## src/rtl/pipelined_adder.sv

```systemverilog
// Pipelined WIDTH-bit adder/subtractor. Each of the STAGES stages ripple-adds one
// SW-bit slice. Slices not yet added travel forward, and completed partial sums
// accumulate, so the final stage presents an aligned result with its flags.
module pipelined_adder #(
    parameter int unsigned WIDTH  = 32,
    parameter int unsigned STAGES = 4
) (
    input  logic             clock,
    input  logic             reset,
    input  logic             in_valid,
    output logic             in_ready,
    input  logic [WIDTH-1:0] a,
    input  logic [WIDTH-1:0] b,
    input  logic             sub,
    output logic             out_valid,
    input  logic             out_ready,
    output logic [WIDTH-1:0] sum,
    output logic             cout,
    output logic             overflow,
    output logic             zero
);

    localparam int unsigned SW = WIDTH / STAGES;

    logic             advance;
    logic [WIDTH-1:0] b_inv;

    assign advance  = !out_valid || out_ready;
    assign in_ready = advance;
    assign b_inv    = b ^ {WIDTH{sub}};

    // Ripple chain of full adders over one slice; returns {carry_out, sum}.
    function automatic logic [SW:0] ripple(input logic [SW-1:0] x,
                                           input logic [SW-1:0] y,
                                           input logic          cin);
        logic [SW:0] r;
        logic        c;
        r = '0;
        c = cin;
        for (int unsigned i = 0; i < SW; i++) begin
            r[i] = x[i] ^ y[i] ^ c;
            c    = (x[i] & y[i]) | (c & (x[i] ^ y[i]));
        end
        r[SW] = c;
        return r;
    endfunction

    for (genvar k = 0; k < STAGES; k++) begin : g_stage
        localparam int unsigned DONE = (k + 1) * SW;
        localparam int unsigned REM  = WIDTH - DONE;

        logic            v_in;
        logic            c_in;
        logic [SW-1:0]   a_sl;
        logic [SW-1:0]   b_sl;
        logic [SW:0]     res;
        logic [DONE-1:0] s_d;
        logic            v_q;
        logic            c_q;
        logic [DONE-1:0] s_q;

        // Remaining operand slices are kept shifted down, so the slice this
        // stage works on always sits in the low SW bits of the previous stage.
        if (k == 0) begin : g_src
            assign v_in = in_valid;
            assign c_in = sub;
            assign a_sl = a[SW-1:0];
            assign b_sl = b_inv[SW-1:0];
            assign s_d  = res[SW-1:0];
        end else begin : g_src
            assign v_in = g_stage[k-1].v_q;
            assign c_in = g_stage[k-1].c_q;
            assign a_sl = g_stage[k-1].g_fwd.a_q[SW-1:0];
            assign b_sl = g_stage[k-1].g_fwd.b_q[SW-1:0];
            assign s_d  = {res[SW-1:0], g_stage[k-1].s_q};
        end

        assign res = ripple(a_sl, b_sl, c_in);

        // Stage valid, inter-slice carry and accumulated partial sum.
        always_ff @(posedge clock or negedge reset) begin
            if (!reset) begin
                v_q <= 1'b0;
                c_q <= 1'b0;
                s_q <= '0;
            end else if (advance) begin
                v_q <= v_in;
                c_q <= res[SW];
                s_q <= s_d;
            end
        end

        if (k < STAGES - 1) begin : g_fwd
            logic [REM-1:0] a_d;
            logic [REM-1:0] b_d;
            logic [REM-1:0] a_q;
            logic [REM-1:0] b_q;

            if (k == 0) begin : g_in
                assign a_d = a[WIDTH-1:SW];
                assign b_d = b_inv[WIDTH-1:SW];
            end else begin : g_in
                assign a_d = g_stage[k-1].g_fwd.a_q[REM+SW-1:SW];
                assign b_d = g_stage[k-1].g_fwd.b_q[REM+SW-1:SW];
            end

            // Carry the not-yet-added operand slices forward.
            always_ff @(posedge clock or negedge reset) begin
                if (!reset) begin
                    a_q <= '0;
                    b_q <= '0;
                end else if (advance) begin
                    a_q <= a_d;
                    b_q <= b_d;
                end
            end
        end else begin : g_last
            logic ovf_d;
            logic zero_d;
            logic ovf_q;
            logic zero_q;

            // Carry into the MSB recovered as a ^ b' ^ sum at that bit.
            assign ovf_d  = (a_sl[SW-1] ^ b_sl[SW-1] ^ res[SW-1]) ^ res[SW];
            assign zero_d = (s_d == '0);

            // Flags registered alongside the final aligned sum.
            always_ff @(posedge clock or negedge reset) begin
                if (!reset) begin
                    ovf_q  <= 1'b0;
                    zero_q <= 1'b0;
                end else if (advance) begin
                    ovf_q  <= ovf_d;
                    zero_q <= zero_d;
                end
            end
        end
    end

    assign out_valid = g_stage[STAGES-1].v_q;
    assign sum       = g_stage[STAGES-1].s_q;
    assign cout      = g_stage[STAGES-1].c_q;
    assign overflow  = g_stage[STAGES-1].g_last.ovf_q;
    assign zero      = g_stage[STAGES-1].g_last.zero_q;

endmodule

```

## config.mk

```make
export PLATFORM = ihp-sg13g2
export DESIGN_NAME = pipelined_adder
export DESIGN_NICKNAME = d
export VERILOG_FILES = /design/src/rtl/pipelined_adder.sv
export SDC_FILE = /design/constraint.sdc
export NUM_CORES = 1
export LEC_CHECK = 0
export BUFFER_PORTS_ARGS = -buffer_cell sg13g2_buf_2
export CORE_MARGIN = 20
export CORE_UTILIZATION = 45
export CTS_CLUSTER_DIAMETER = 200
export DETAILED_ROUTE_END_ITERATION = 8
export MAX_ROUTING_LAYER = Metal4
export PLACE_DENSITY = 0.66
export SKIP_CTS_REPAIR_TIMING = 1
export SYNTH_ARGS = -nofsm -noshare
export SYNTH_HDL_FRONTEND = slang
export SYNTH_SLANG_ARGS = --single-unit
```

## constraint.sdc

```tcl
create_clock -name clock -period 1.7 [get_ports clock]
set_input_delay 0.17 -clock clock [delete_from_list [all_inputs] [get_ports clock]]
set_output_delay 0.17 -clock clock [all_outputs]
set_load 0.005 [all_outputs]
```

==> results of run 1 <==
==> report_power, final <==
group	total [mW]	internal, mW	switching, mW
Clock	4.11	2.80	1.31
Combinational	4.10	2.30	1.81
Sequential	9.47	8.54	0.933
==> metal layers <==
metal	wire length, um	GRT usage, %
Metal2	12900	14.5
Metal3	13000	12.2
Metal4	51	0
Metal5	0	-
==> worst paths after layout <==
kind | from | slack (ps) | end
max | out_valid | 180 | in_ready
min | in_valid | 7 | g_stage[0].v_q
max reg2reg | g_stage[0].g_fwd.b_q[0] | 230 | g_stage[1].s_q[15]
min reg2reg | g_stage[0].g_fwd.b_q[10] | 280 | g_stage[0].g_fwd.b_q[10]
max in group asynchronous | reset | 1090 | g_stage[2].s_q[5]
min in group asynchronous | reset | 170 | g_stage[1].g_fwd.b_q[14]
==> final cells by class <==
cell class	instances	area (um2)
fill	1845	15700
sequential	186	9110
multi-input combinational	548	6530
timing repair buffer	227	2160
clock buffer	49	1500
inverter	14	78.0
clock inverter	6	32.7
==> cell usage in the layout, fill, tap and decap left out, types with 7 or more instances in the layout <==
cell type	n
o21ai_1	79
xnor2_1	71
a21oi_1	25
a221oi_1	9
and2_1	10
inv_1	19
a22oi_1	7
nand2b_1	10
buf_1	82
mux2_1	124
buf_16	16
dfrbpq_1	186
buf_2	111
nand3_1	15
dlygate4sd3_1	33
buf_8	34
xor2_1	21
a21o_1	8
nor4_1	7
nand2_1	79
nor2_1	47
nor3_1	13
==> state kept, by name, summed over array words and instances, names as in the netlist <==
name	cells
g_stage.g_fwd.a_q	48
g_stage.g_fwd.b_q	48
g_stage.s_q	48
sum	32
g_stage.c_q	3
g_stage.v_q	3
cout	1
out_valid	1
overflow	1
zero	1
==> through the flow <==
stage / setup TNS, ps / instance area, um2 / utilization [%] / instances
6_report: 0 / 19400 / 55.3 / 1030
5_1_grt: 0 / 19400 / 55.3 / 1030
4_1_cts: -3.23 / 18900 / 53.7 / 997
3_5_place_dp: 0 / 17300 / 49.4 / 942
3_3_place_gp: 0 / 17300 / 49.4 / 942
2_1_floorplan: 0 / 16200 / - / 804
==> cell usage after synthesis <==
cell type / instances / area share (%)
buf_8: 1 / 0.15
nor2b_1: 4 / 0.22
nand2b_2: 1 / 0.089
buf_4: 1 / 0.089
a21oi_1: 25 / 1.4
inv_2: 1 / 0.045
inv_1: 13 / 0.44
nor2_1: 47 / 2.1
and3_1: 4 / 0.31
and2_1: 10 / 0.56
a21o_1: 8 / 0.63
dfrbpq_1: 186 / 56
or2_1: 5 / 0.28
xor2_1: 21 / 1.9
nor2b_2: 1 / 0.078
and4_1: 1 / 0.089
buf_16: 2 / 0.56
mux2_1: 124 / 14
xnor2_1: 71 / 6.4
nand3_1: 15 / 0.84
nand2_1: 79 / 3.5
nand4_1: 3 / 0.20
nor4_1: 7 / 0.47
a21oi_2: 1 / 0.089
nand2b_1: 10 / 0.56
nor3_1: 13 / 0.73
nand3b_1: 3 / 0.23
buf_1: 50 / 2.2
a22oi_1: 7 / 0.47
o21ai_1: 79 / 4.4
buf_2: 2 / 0.11
a221oi_1: 9 / 0.81
==> logic make-up after synthesis <==
group           synth area share (%)
simple gates                    10.3
flops                           56.2
compound gates                  7.81
mux                             13.9
xor+xnor                        8.23
buf+inv                         3.62
==> impl_metrics.py, run 1 <==
metrics = {
    "critical_path": {
        "worstPathMaxFanout": 8,
        "path_buf_inv": 5,
        "worst-path-stages": 6,
        "worst_path_max_delay_cell": "dfrbpq_1",
        "critPathKind": "flop to output port",
        "end_kind": "output port",
        "crit_arrival_ps": 1350,
        "critPathLaunchType": "flop",
        "cpPeakStageDelay_ps": 180,
        "critPathTopFamily": "buffers and inverters",
        "crit_chain": "nor2b_2, inv_1, buf_1, buf_2, buf_1, buf_2",
        "r2r_cells": 8,
        "required_ps": 1530,
    },
    "routing": {
        "ant_nets": 0,
        "vias_per_cell": 5.82,
        "dr.pass1.iters": 6,
        "wl_per_cell_um": 25.1,
        "drc": 0,
        "dr.first_iter.drc_count": 213,
        "vias": 5991,
        "totalWireLength_mm": 25.9,
    },
    "grt": {
        "grt_max_degree": 17,
        "grt_pass1_vias": 6405,
        "grt_overflow_total": 0,
        "antenna_found_initial": 0,
        "track_usage_pct": 9.17,
        "grt_pass1_wl_mm": 40.8,
    },
    "timing": {
        "finalSetupViolations": 0,
        "maxSlewHeadroom_pct": 86.9,
        "fin_crit_sh_pct": 89.6,
        "drv_fanout": 1,
        "finalWorstSetupSlack_ps": 177,
        "max_slew.worst_pin.slew_ps": 327,
        "hold_viol_final": 0,
        "drv_slew": 0,
        "max_freq_mhz": 657,
        "timing.final.crit_period_ps": 1520,
        "finClkSkew_ps": 13.0,
        "hold_slack_ps": 7.48,
        "rsz0062_at_grt": "false",
    },
    "cts": {
        "cts.clk_slew.worst_paths_ps": 30,
        "root_buffer": "buf_8",
        "insertion_delay_ps": 380,
        "clock-sinks": 186,
        "numCtsBuffers": 49,
        "cts_max_level": 5,
        "tritoncts": "done",
        "clk_path_buf_depth": 3,
    },
    "finish": {
        "drive_gt1_share_pct": 16.1,
        "diodes": 0,
        "area_growth_pct": 19.7,
        "final_net_count": 1095,
    },
    "floorplanning": {
        "num_rows": 49,
        "io_pins": 106,
        "coreArea_um2": 35100,
        "die_area_um2": 52800,
        "die_h_um": 230,
        "die_w_um": 230,
        "tapCellCount": 0,
        "start_util_pct": 46.2,
    },
    "placement": {
        "place_ws_ps": 69.0,
        "dp_hpwl_mm": 20.2,
        "gp_congestion": 0.654,
        "numPortBuffers": 105,
    },
    "run_status": {
        "violations": "max-fanout violations",
        "status": "finished with violations",
    },
    "power": {
        "powerDensity_nw_per_um2": 911,
        "vdd_drop_max_mv": 13.0,
        "finalPower_mw": 17.7,
        "p_leak_nw": 1130,
    },
    "flow_run": {
        "max_cap_violations": 0,
    },
    "yosys": {
        "ys_seq_area_share_pct": 56.2,
        "postSynthAreaPerCell_um2": 20.2,
        "synth-seq-cells": 186,
        "synth_area_um2": 16200,
        "synth_cell_types": 32,
        "synth_cells": 804,
        "yosysWarnings": 1,
        "synthesis.nets": 873,
    },
    "min_path": {
        "worstHoldPathCells": 2,
        "hold_class": "input port to flop",
    },
}
Power figures use the tool's default switching activity.
==> run 2: changes to the inputs <==
CORE_ASPECT_RATIO = 0.6   (was not set)
==> run 2 against run 1 <==
  * Global-route usage grew 0.54 points
  * Critical path depth grew 2
  * Highest routed layer unchanged
  * Via count grew 2.5%
  * Fmax is essentially flat
  * The flow still finishes with violations (max-fanout violations)
  * Hold slack gained 6.0 ps
  * Die area grew 0.94%
  * Design area grew 0.33%
  * Sequential share of layout area shrank 0.15 points
==> impl_metrics.py, run 2 (synthesis results as in run 1) <==
metrics = {
    "critical_path": {
        "critPathKind": "flop to flop",
        "worstPathMaxFanout": 4,
        "crit_arrival_ps": 1760,
        "required_ps": 1940,
        "end_kind": "flop",
        "critPathLaunchType": "flop",
    },
    "timing": {
        "finalSetupViolations": 0,
        "max_freq_mhz": 657,
        "rsz0062_at_grt": "false",
        "max_slew.worst_pin.slew_ps": 296,
        "timing.final.crit_period_ps": 1520,
        "drv_slew": 0,
        "drv_fanout": 1,
        "maxSlewHeadroom_pct": 88.2,
        "finClkSkew_ps": 5.08,
        "hold_viol_final": 0,
        "fin_crit_sh_pct": 89.5,
    },
    "finish": {
        "layout_common_cells": "dfrbpq_1, mux2_1, buf_2",
        "diodes": 0,
        "final_area_um2": 19500,
        "final_common_cell": "dfrbpq_1",
        "final_net_count": 1103,
        "fin_cells": 1038,
        "drive_gt1_share_pct": 16.7,
        "fillers": 1832,
        "area_growth_pct": 20.1,
        "reg_top3": "g_stage.g_fwd.a_q: 48 flops, g_stage.g_fwd.b_q: 48 flops, g_stage.s_q: 48 flops",
    },
    "floorplanning": {
        "die_area_um2": 53300,
        "die_h_um": 187,
        "die_w_um": 285,
        "coreArea_um2": 35200,
        "io_pins": 106,
        "num_rows": 38,
        "tapCellCount": 0,
        "start_util_pct": 46.1,
    },
    "power": {
        "p_comb_share_pct": 23.5,
        "switching_share_pct": 23.4,
        "power_frac_seq_pct": 53.1,
        "powerDensity_nw_per_um2": 914,
        "clockPowerShare_pct": 23.3,
        "vdd_drop_max_mv": 17.1,
        "p_int_mw": 13.6,
        "p_leak_nw": 1130,
        "p_sw_mw": 4.16,
    },
    "cts": {
        "clk_path_buf_depth": 3,
        "tritoncts": "done",
        "cts_max_level": 5,
        "clock-sinks": 186,
        "insertion_delay_ps": 370,
        "cts.clk_slew.worst_paths_ps": 30,
        "numCtsBuffers": 49,
        "root_buffer": "buf_8",
    },
    "grt": {
        "grt_pass1_wl_mm": 43.6,
        "antenna_found_initial": 0,
        "grt_max_degree": 17,
        "track_usage_pct": 9.71,
        "grt_overflow_total": 0,
        "grt_pass1_vias": 6741,
    },
    "routing": {
        "vias": 6138,
        "drc": 0,
        "totalWireLength_mm": 27.5,
        "wl_per_cell_um": 26.5,
        "vias_per_cell": 5.91,
        "ant_nets": 0,
        "dr.pass1.iters": 4,
        "dr.first_iter.drc_count": 191,
    },
    "placement": {
        "dp_cells": 953,
        "placed_area_um2": 17400,
        "gp_congestion": 0.622,
        "dp_hpwl_mm": 21.4,
        "numPortBuffers": 105,
    },
    "run_status": {
        "status": "finished with violations",
        "violations": "max-fanout violations",
    },
    "min_path": {
        "hold_class": "input port to flop",
    },
    "flow_run": {
        "max_cap_violations": 0,
    },
}
[run 2: final cells by class]
type                       count  area (um2)  share of cell area (%)
clock buffer                  49        1500                    7.72
sequential                   186        9110                    46.8
timing repair buffer         235        2230                    11.4
clock inverter                 6        32.7                   0.168
inverter                      14        79.8                   0.410
multi-input combinational    548        6530                    33.5
[run 2: metrics by stage]
stage	util, %	hold WS [ps]	TNS, ps	worst slack [ps]	total power, mW
floorplan	-	262	0	274	12.3
global placement	49.6	271	-29.8	-15.1	13.7
detailed placement	49.6	276	-169	-88.0	13.7
CTS	54.0	-35.2	0	31.2	17.9
global route	55.4	4.88	0	63.9	18.7
finish	55.4	13.4	0	178	17.8
[run 2: path summary, 6_finish.rpt]
kind	from	to	slack, ps	depth (start not counted)
worst max-delay path	g_stage[0].g_fwd.b_q[0]	g_stage[1].s_q[15]	180	8
worst min-delay path	b[25]	g_stage[0].g_fwd.b_q[17]	10	3
worst max register to register	g_stage[0].g_fwd.b_q[0]	g_stage[1].s_q[15]	180	8
worst min register to register	g_stage[0].g_fwd.b_q[17]	g_stage[0].g_fwd.b_q[17]	280	2
max in group asynchronous	reset	sum[5]	1100	4
min in group asynchronous	reset	g_stage[0].g_fwd.a_q[6]	80	1
[run 2: worst max-delay path, cell delays in order, from the launching register on]
cell and delay, ps:
dfrbpq_1 210, o21ai_1 130, nand2_1 100, a221oi_1 260, nor3_1 100, o21ai_1 200, a21oi_1 190, xnor2_1 140
o21ai_1 80
[run 2: metal layers]
layer	routed length, um	global-route usage [%]	part of all wire [%]
Metal5	0	-	0
Metal4	208	0.0839	0.76
Metal2	13500	15.4	49
Metal3	13900	12.7	50
[run 2: power by group through the flow]
| stage | Combinational [mW] | Sequential (mW) | Clock, mW |
|---|---|---|---|
| after global routing | 4.70 | 9.66 | 4.39 |
| after CTS | 4.19 | 9.49 | 4.21 |
| after global placement | 4.14 | 9.51 | 0 |
| after floorplan | 3.22 | 9.11 | 0 |
| after detailed placement | 4.18 | 9.53 | 0 |
| final | 4.19 | 9.46 | 4.16 |
==> run 3: changes to the inputs <==
REMOVE_ABC_BUFFERS = 1   (was not set)
==> run 3 against run 2 <==
  * The flow still finishes with violations (max-fanout violations)
  * Setup slack worse by 6.4 ps
  * Largest cell class unchanged
  * Clock skew rose by 4.7 ps
  * Via count down 1.1%
==> impl_metrics.py, run 3 (synthesis results as in run 1) <==
metrics = {
    "run_status": {
        "status": "finished with violations",
        "violations": "max-fanout violations",
    },
    "routing": {
        "totalWireLength_mm": 26.4,
        "dr.first_iter.drc_count": 235,
        "drc": 0,
        "ant_nets": 0,
        "wl_per_cell_um": 25.6,
        "dr.pass1.iters": 4,
        "vias": 6070,
        "vias_per_cell": 5.88,
    },
    "grt": {
        "grt_pass1_wl_mm": 41.5,
        "metal4_usage_pct": 0,
        "track_usage_pct": 9.18,
        "use_metal2_pct": 14.5,
        "gr-usage-metal3_pct": 12.1,
        "grt_max_degree": 17,
        "grt.busiest_layer": "Metal2",
        "grt_overflow_total": 0,
        "antenna_found_initial": 0,
        "grt_pass1_vias": 6550,
    },
    "floorplanning": {
        "tapCellCount": 0,
        "die_w_um": 285,
        "coreArea_um2": 35200,
        "io_pins": 106,
        "die_h_um": 187,
        "die_area_um2": 53300,
        "start_util_pct": 46.1,
        "num_rows": 38,
    },
    "flow_run": {
        "max_cap_violations": 0,
    },
    "cts": {
        "insertion_delay_ps": 370,
        "root_buffer": "buf_8",
        "clk_path_buf_depth": 3,
        "cts_max_level": 5,
        "numCtsBuffers": 49,
        "cts.clk_slew.worst_paths_ps": 30,
        "tritoncts": "done",
        "clock-sinks": 186,
    },
    "timing": {
        "fin_tns_setup_ps": 0,
        "hold_viol_final": 0,
        "drv_slew": 0,
        "finalSetupViolations": 0,
        "drv_fanout": 1,
        "max_freq_mhz": 654,
        "rsz0062_at_grt": "false",
        "hold_slack_ps": 9.07,
        "maxSlewHeadroom_pct": 87.6,
        "finClkSkew_ps": 9.82,
        "fin_crit_sh_pct": 89.9,
        "timing.final.crit_period_ps": 1530,
        "finalWorstSetupSlack_ps": 171,
        "max_slew.worst_pin.slew_ps": 311,
    },
    "power": {
        "finalPower_mw": 17.7,
        "vdd_drop_max_mv": 10.9,
        "p_leak_nw": 1130,
        "powerDensity_nw_per_um2": 912,
    },
    "critical_path": {
        "critPathKind": "flop to output port",
        "cpPeakStageDelay_ps": 180,
        "crit_chain": "nor2b_1, inv_2, buf_2, buf_2, buf_1, buf_2",
        "crit_arrival_ps": 1360,
        "worstPathMaxFanout": 8,
        "worst_path_max_delay_cell": "buf_1",
        "cp_common_cell": "buf_2",
        "end_kind": "output port",
        "required_ps": 1530,
        "critPathLaunchType": "flop",
    },
    "finish": {
        "layout_common_cells": "dfrbpq_1, mux2_1, buf_2",
        "final_area_um2": 19400,
        "final_common_cell": "dfrbpq_1",
        "final_net_count": 1097,
        "drive_gt1_share_pct": 15.9,
        "area_growth_pct": 19.6,
        "reg_top3": "g_stage.g_fwd.a_q: 48 flops, g_stage.g_fwd.b_q: 48 flops, g_stage.s_q: 48 flops",
        "fillers": 1843,
        "diodes": 0,
    },
    "min_path": {
        "hold_class": "input port to flop",
    },
    "placement": {
        "numPortBuffers": 105,
        "place_ws_ps": 34.4,
        "gp_congestion": 0.627,
        "placed_area_um2": 17400,
        "dp_hpwl_mm": 20.5,
    },
}
## run 3: changes by cell type in the layout (fill, tap and decap cells not counted), sizes merged
cell | before | now
dlygate4sd3 | 30 | 29
buf | 254 | 249
## run 3: metrics by stage
step | instances | util [%]
after CTS | 1003 | 53.8
after floorplan | 748 | -
after global placement | 948 | 49.4
after detailed placement | 948 | 49.4
after global routing | 1032 | 55.2
final | 1032 | 55.2
## run 3: final cells by class
| cell class | instances | area, um2 | share of cell area, % |
|---|---|---|---|
| Sequential cell | 186 | 9110 | 47.0 |
| Inverter | 14 | 79.8 | 0.412 |
| Clock inverter | 6 | 32.7 | 0.168 |
| Timing Repair Buffer | 229 | 2140 | 11.1 |
| Multi-Input combinational cell | 548 | 6520 | 33.6 |
| Clock buffer | 49 | 1500 | 7.75 |
## run 3: critical path: cells and delay by family (launching register included)
family                 cells  cell delay [ps]
buffers and inverters      5              670
flip-flops                 1              170
AND/OR/NAND/NOR            1              150
## run 3: final timing paths
kind,startpoint,end,slack (ps),cells past startpoint
setup reg to reg,g_stage[2].g_fwd.a_q[4],overflow,190,9
max in group asynchronous,reset,g_stage[2].g_fwd.b_q[6],1040,3
hold / removal,b[20],g_stage[0].g_fwd.b_q[12],9,3
setup / recovery,out_valid,in_ready,170,6
min in group asynchronous,reset,g_stage[0].g_fwd.a_q[11],80,1
hold reg to reg,g_stage[0].g_fwd.a_q[10],g_stage[1].g_fwd.a_q[2],280,2
## run 3: power by group
group          switching [mW]  internal [mW]
logic                    1.84           2.29
clock network            1.34           2.80
registers               0.895           8.54
total                    4.07           13.6
## run 3: routing by layer
metal | up-vias | wire (um)
Metal1 | 3348 | -
Metal2 | 2680 | 13100
Metal3 | 42 | 13200
Metal4 | 0 | 165
Metal5 | - | 0
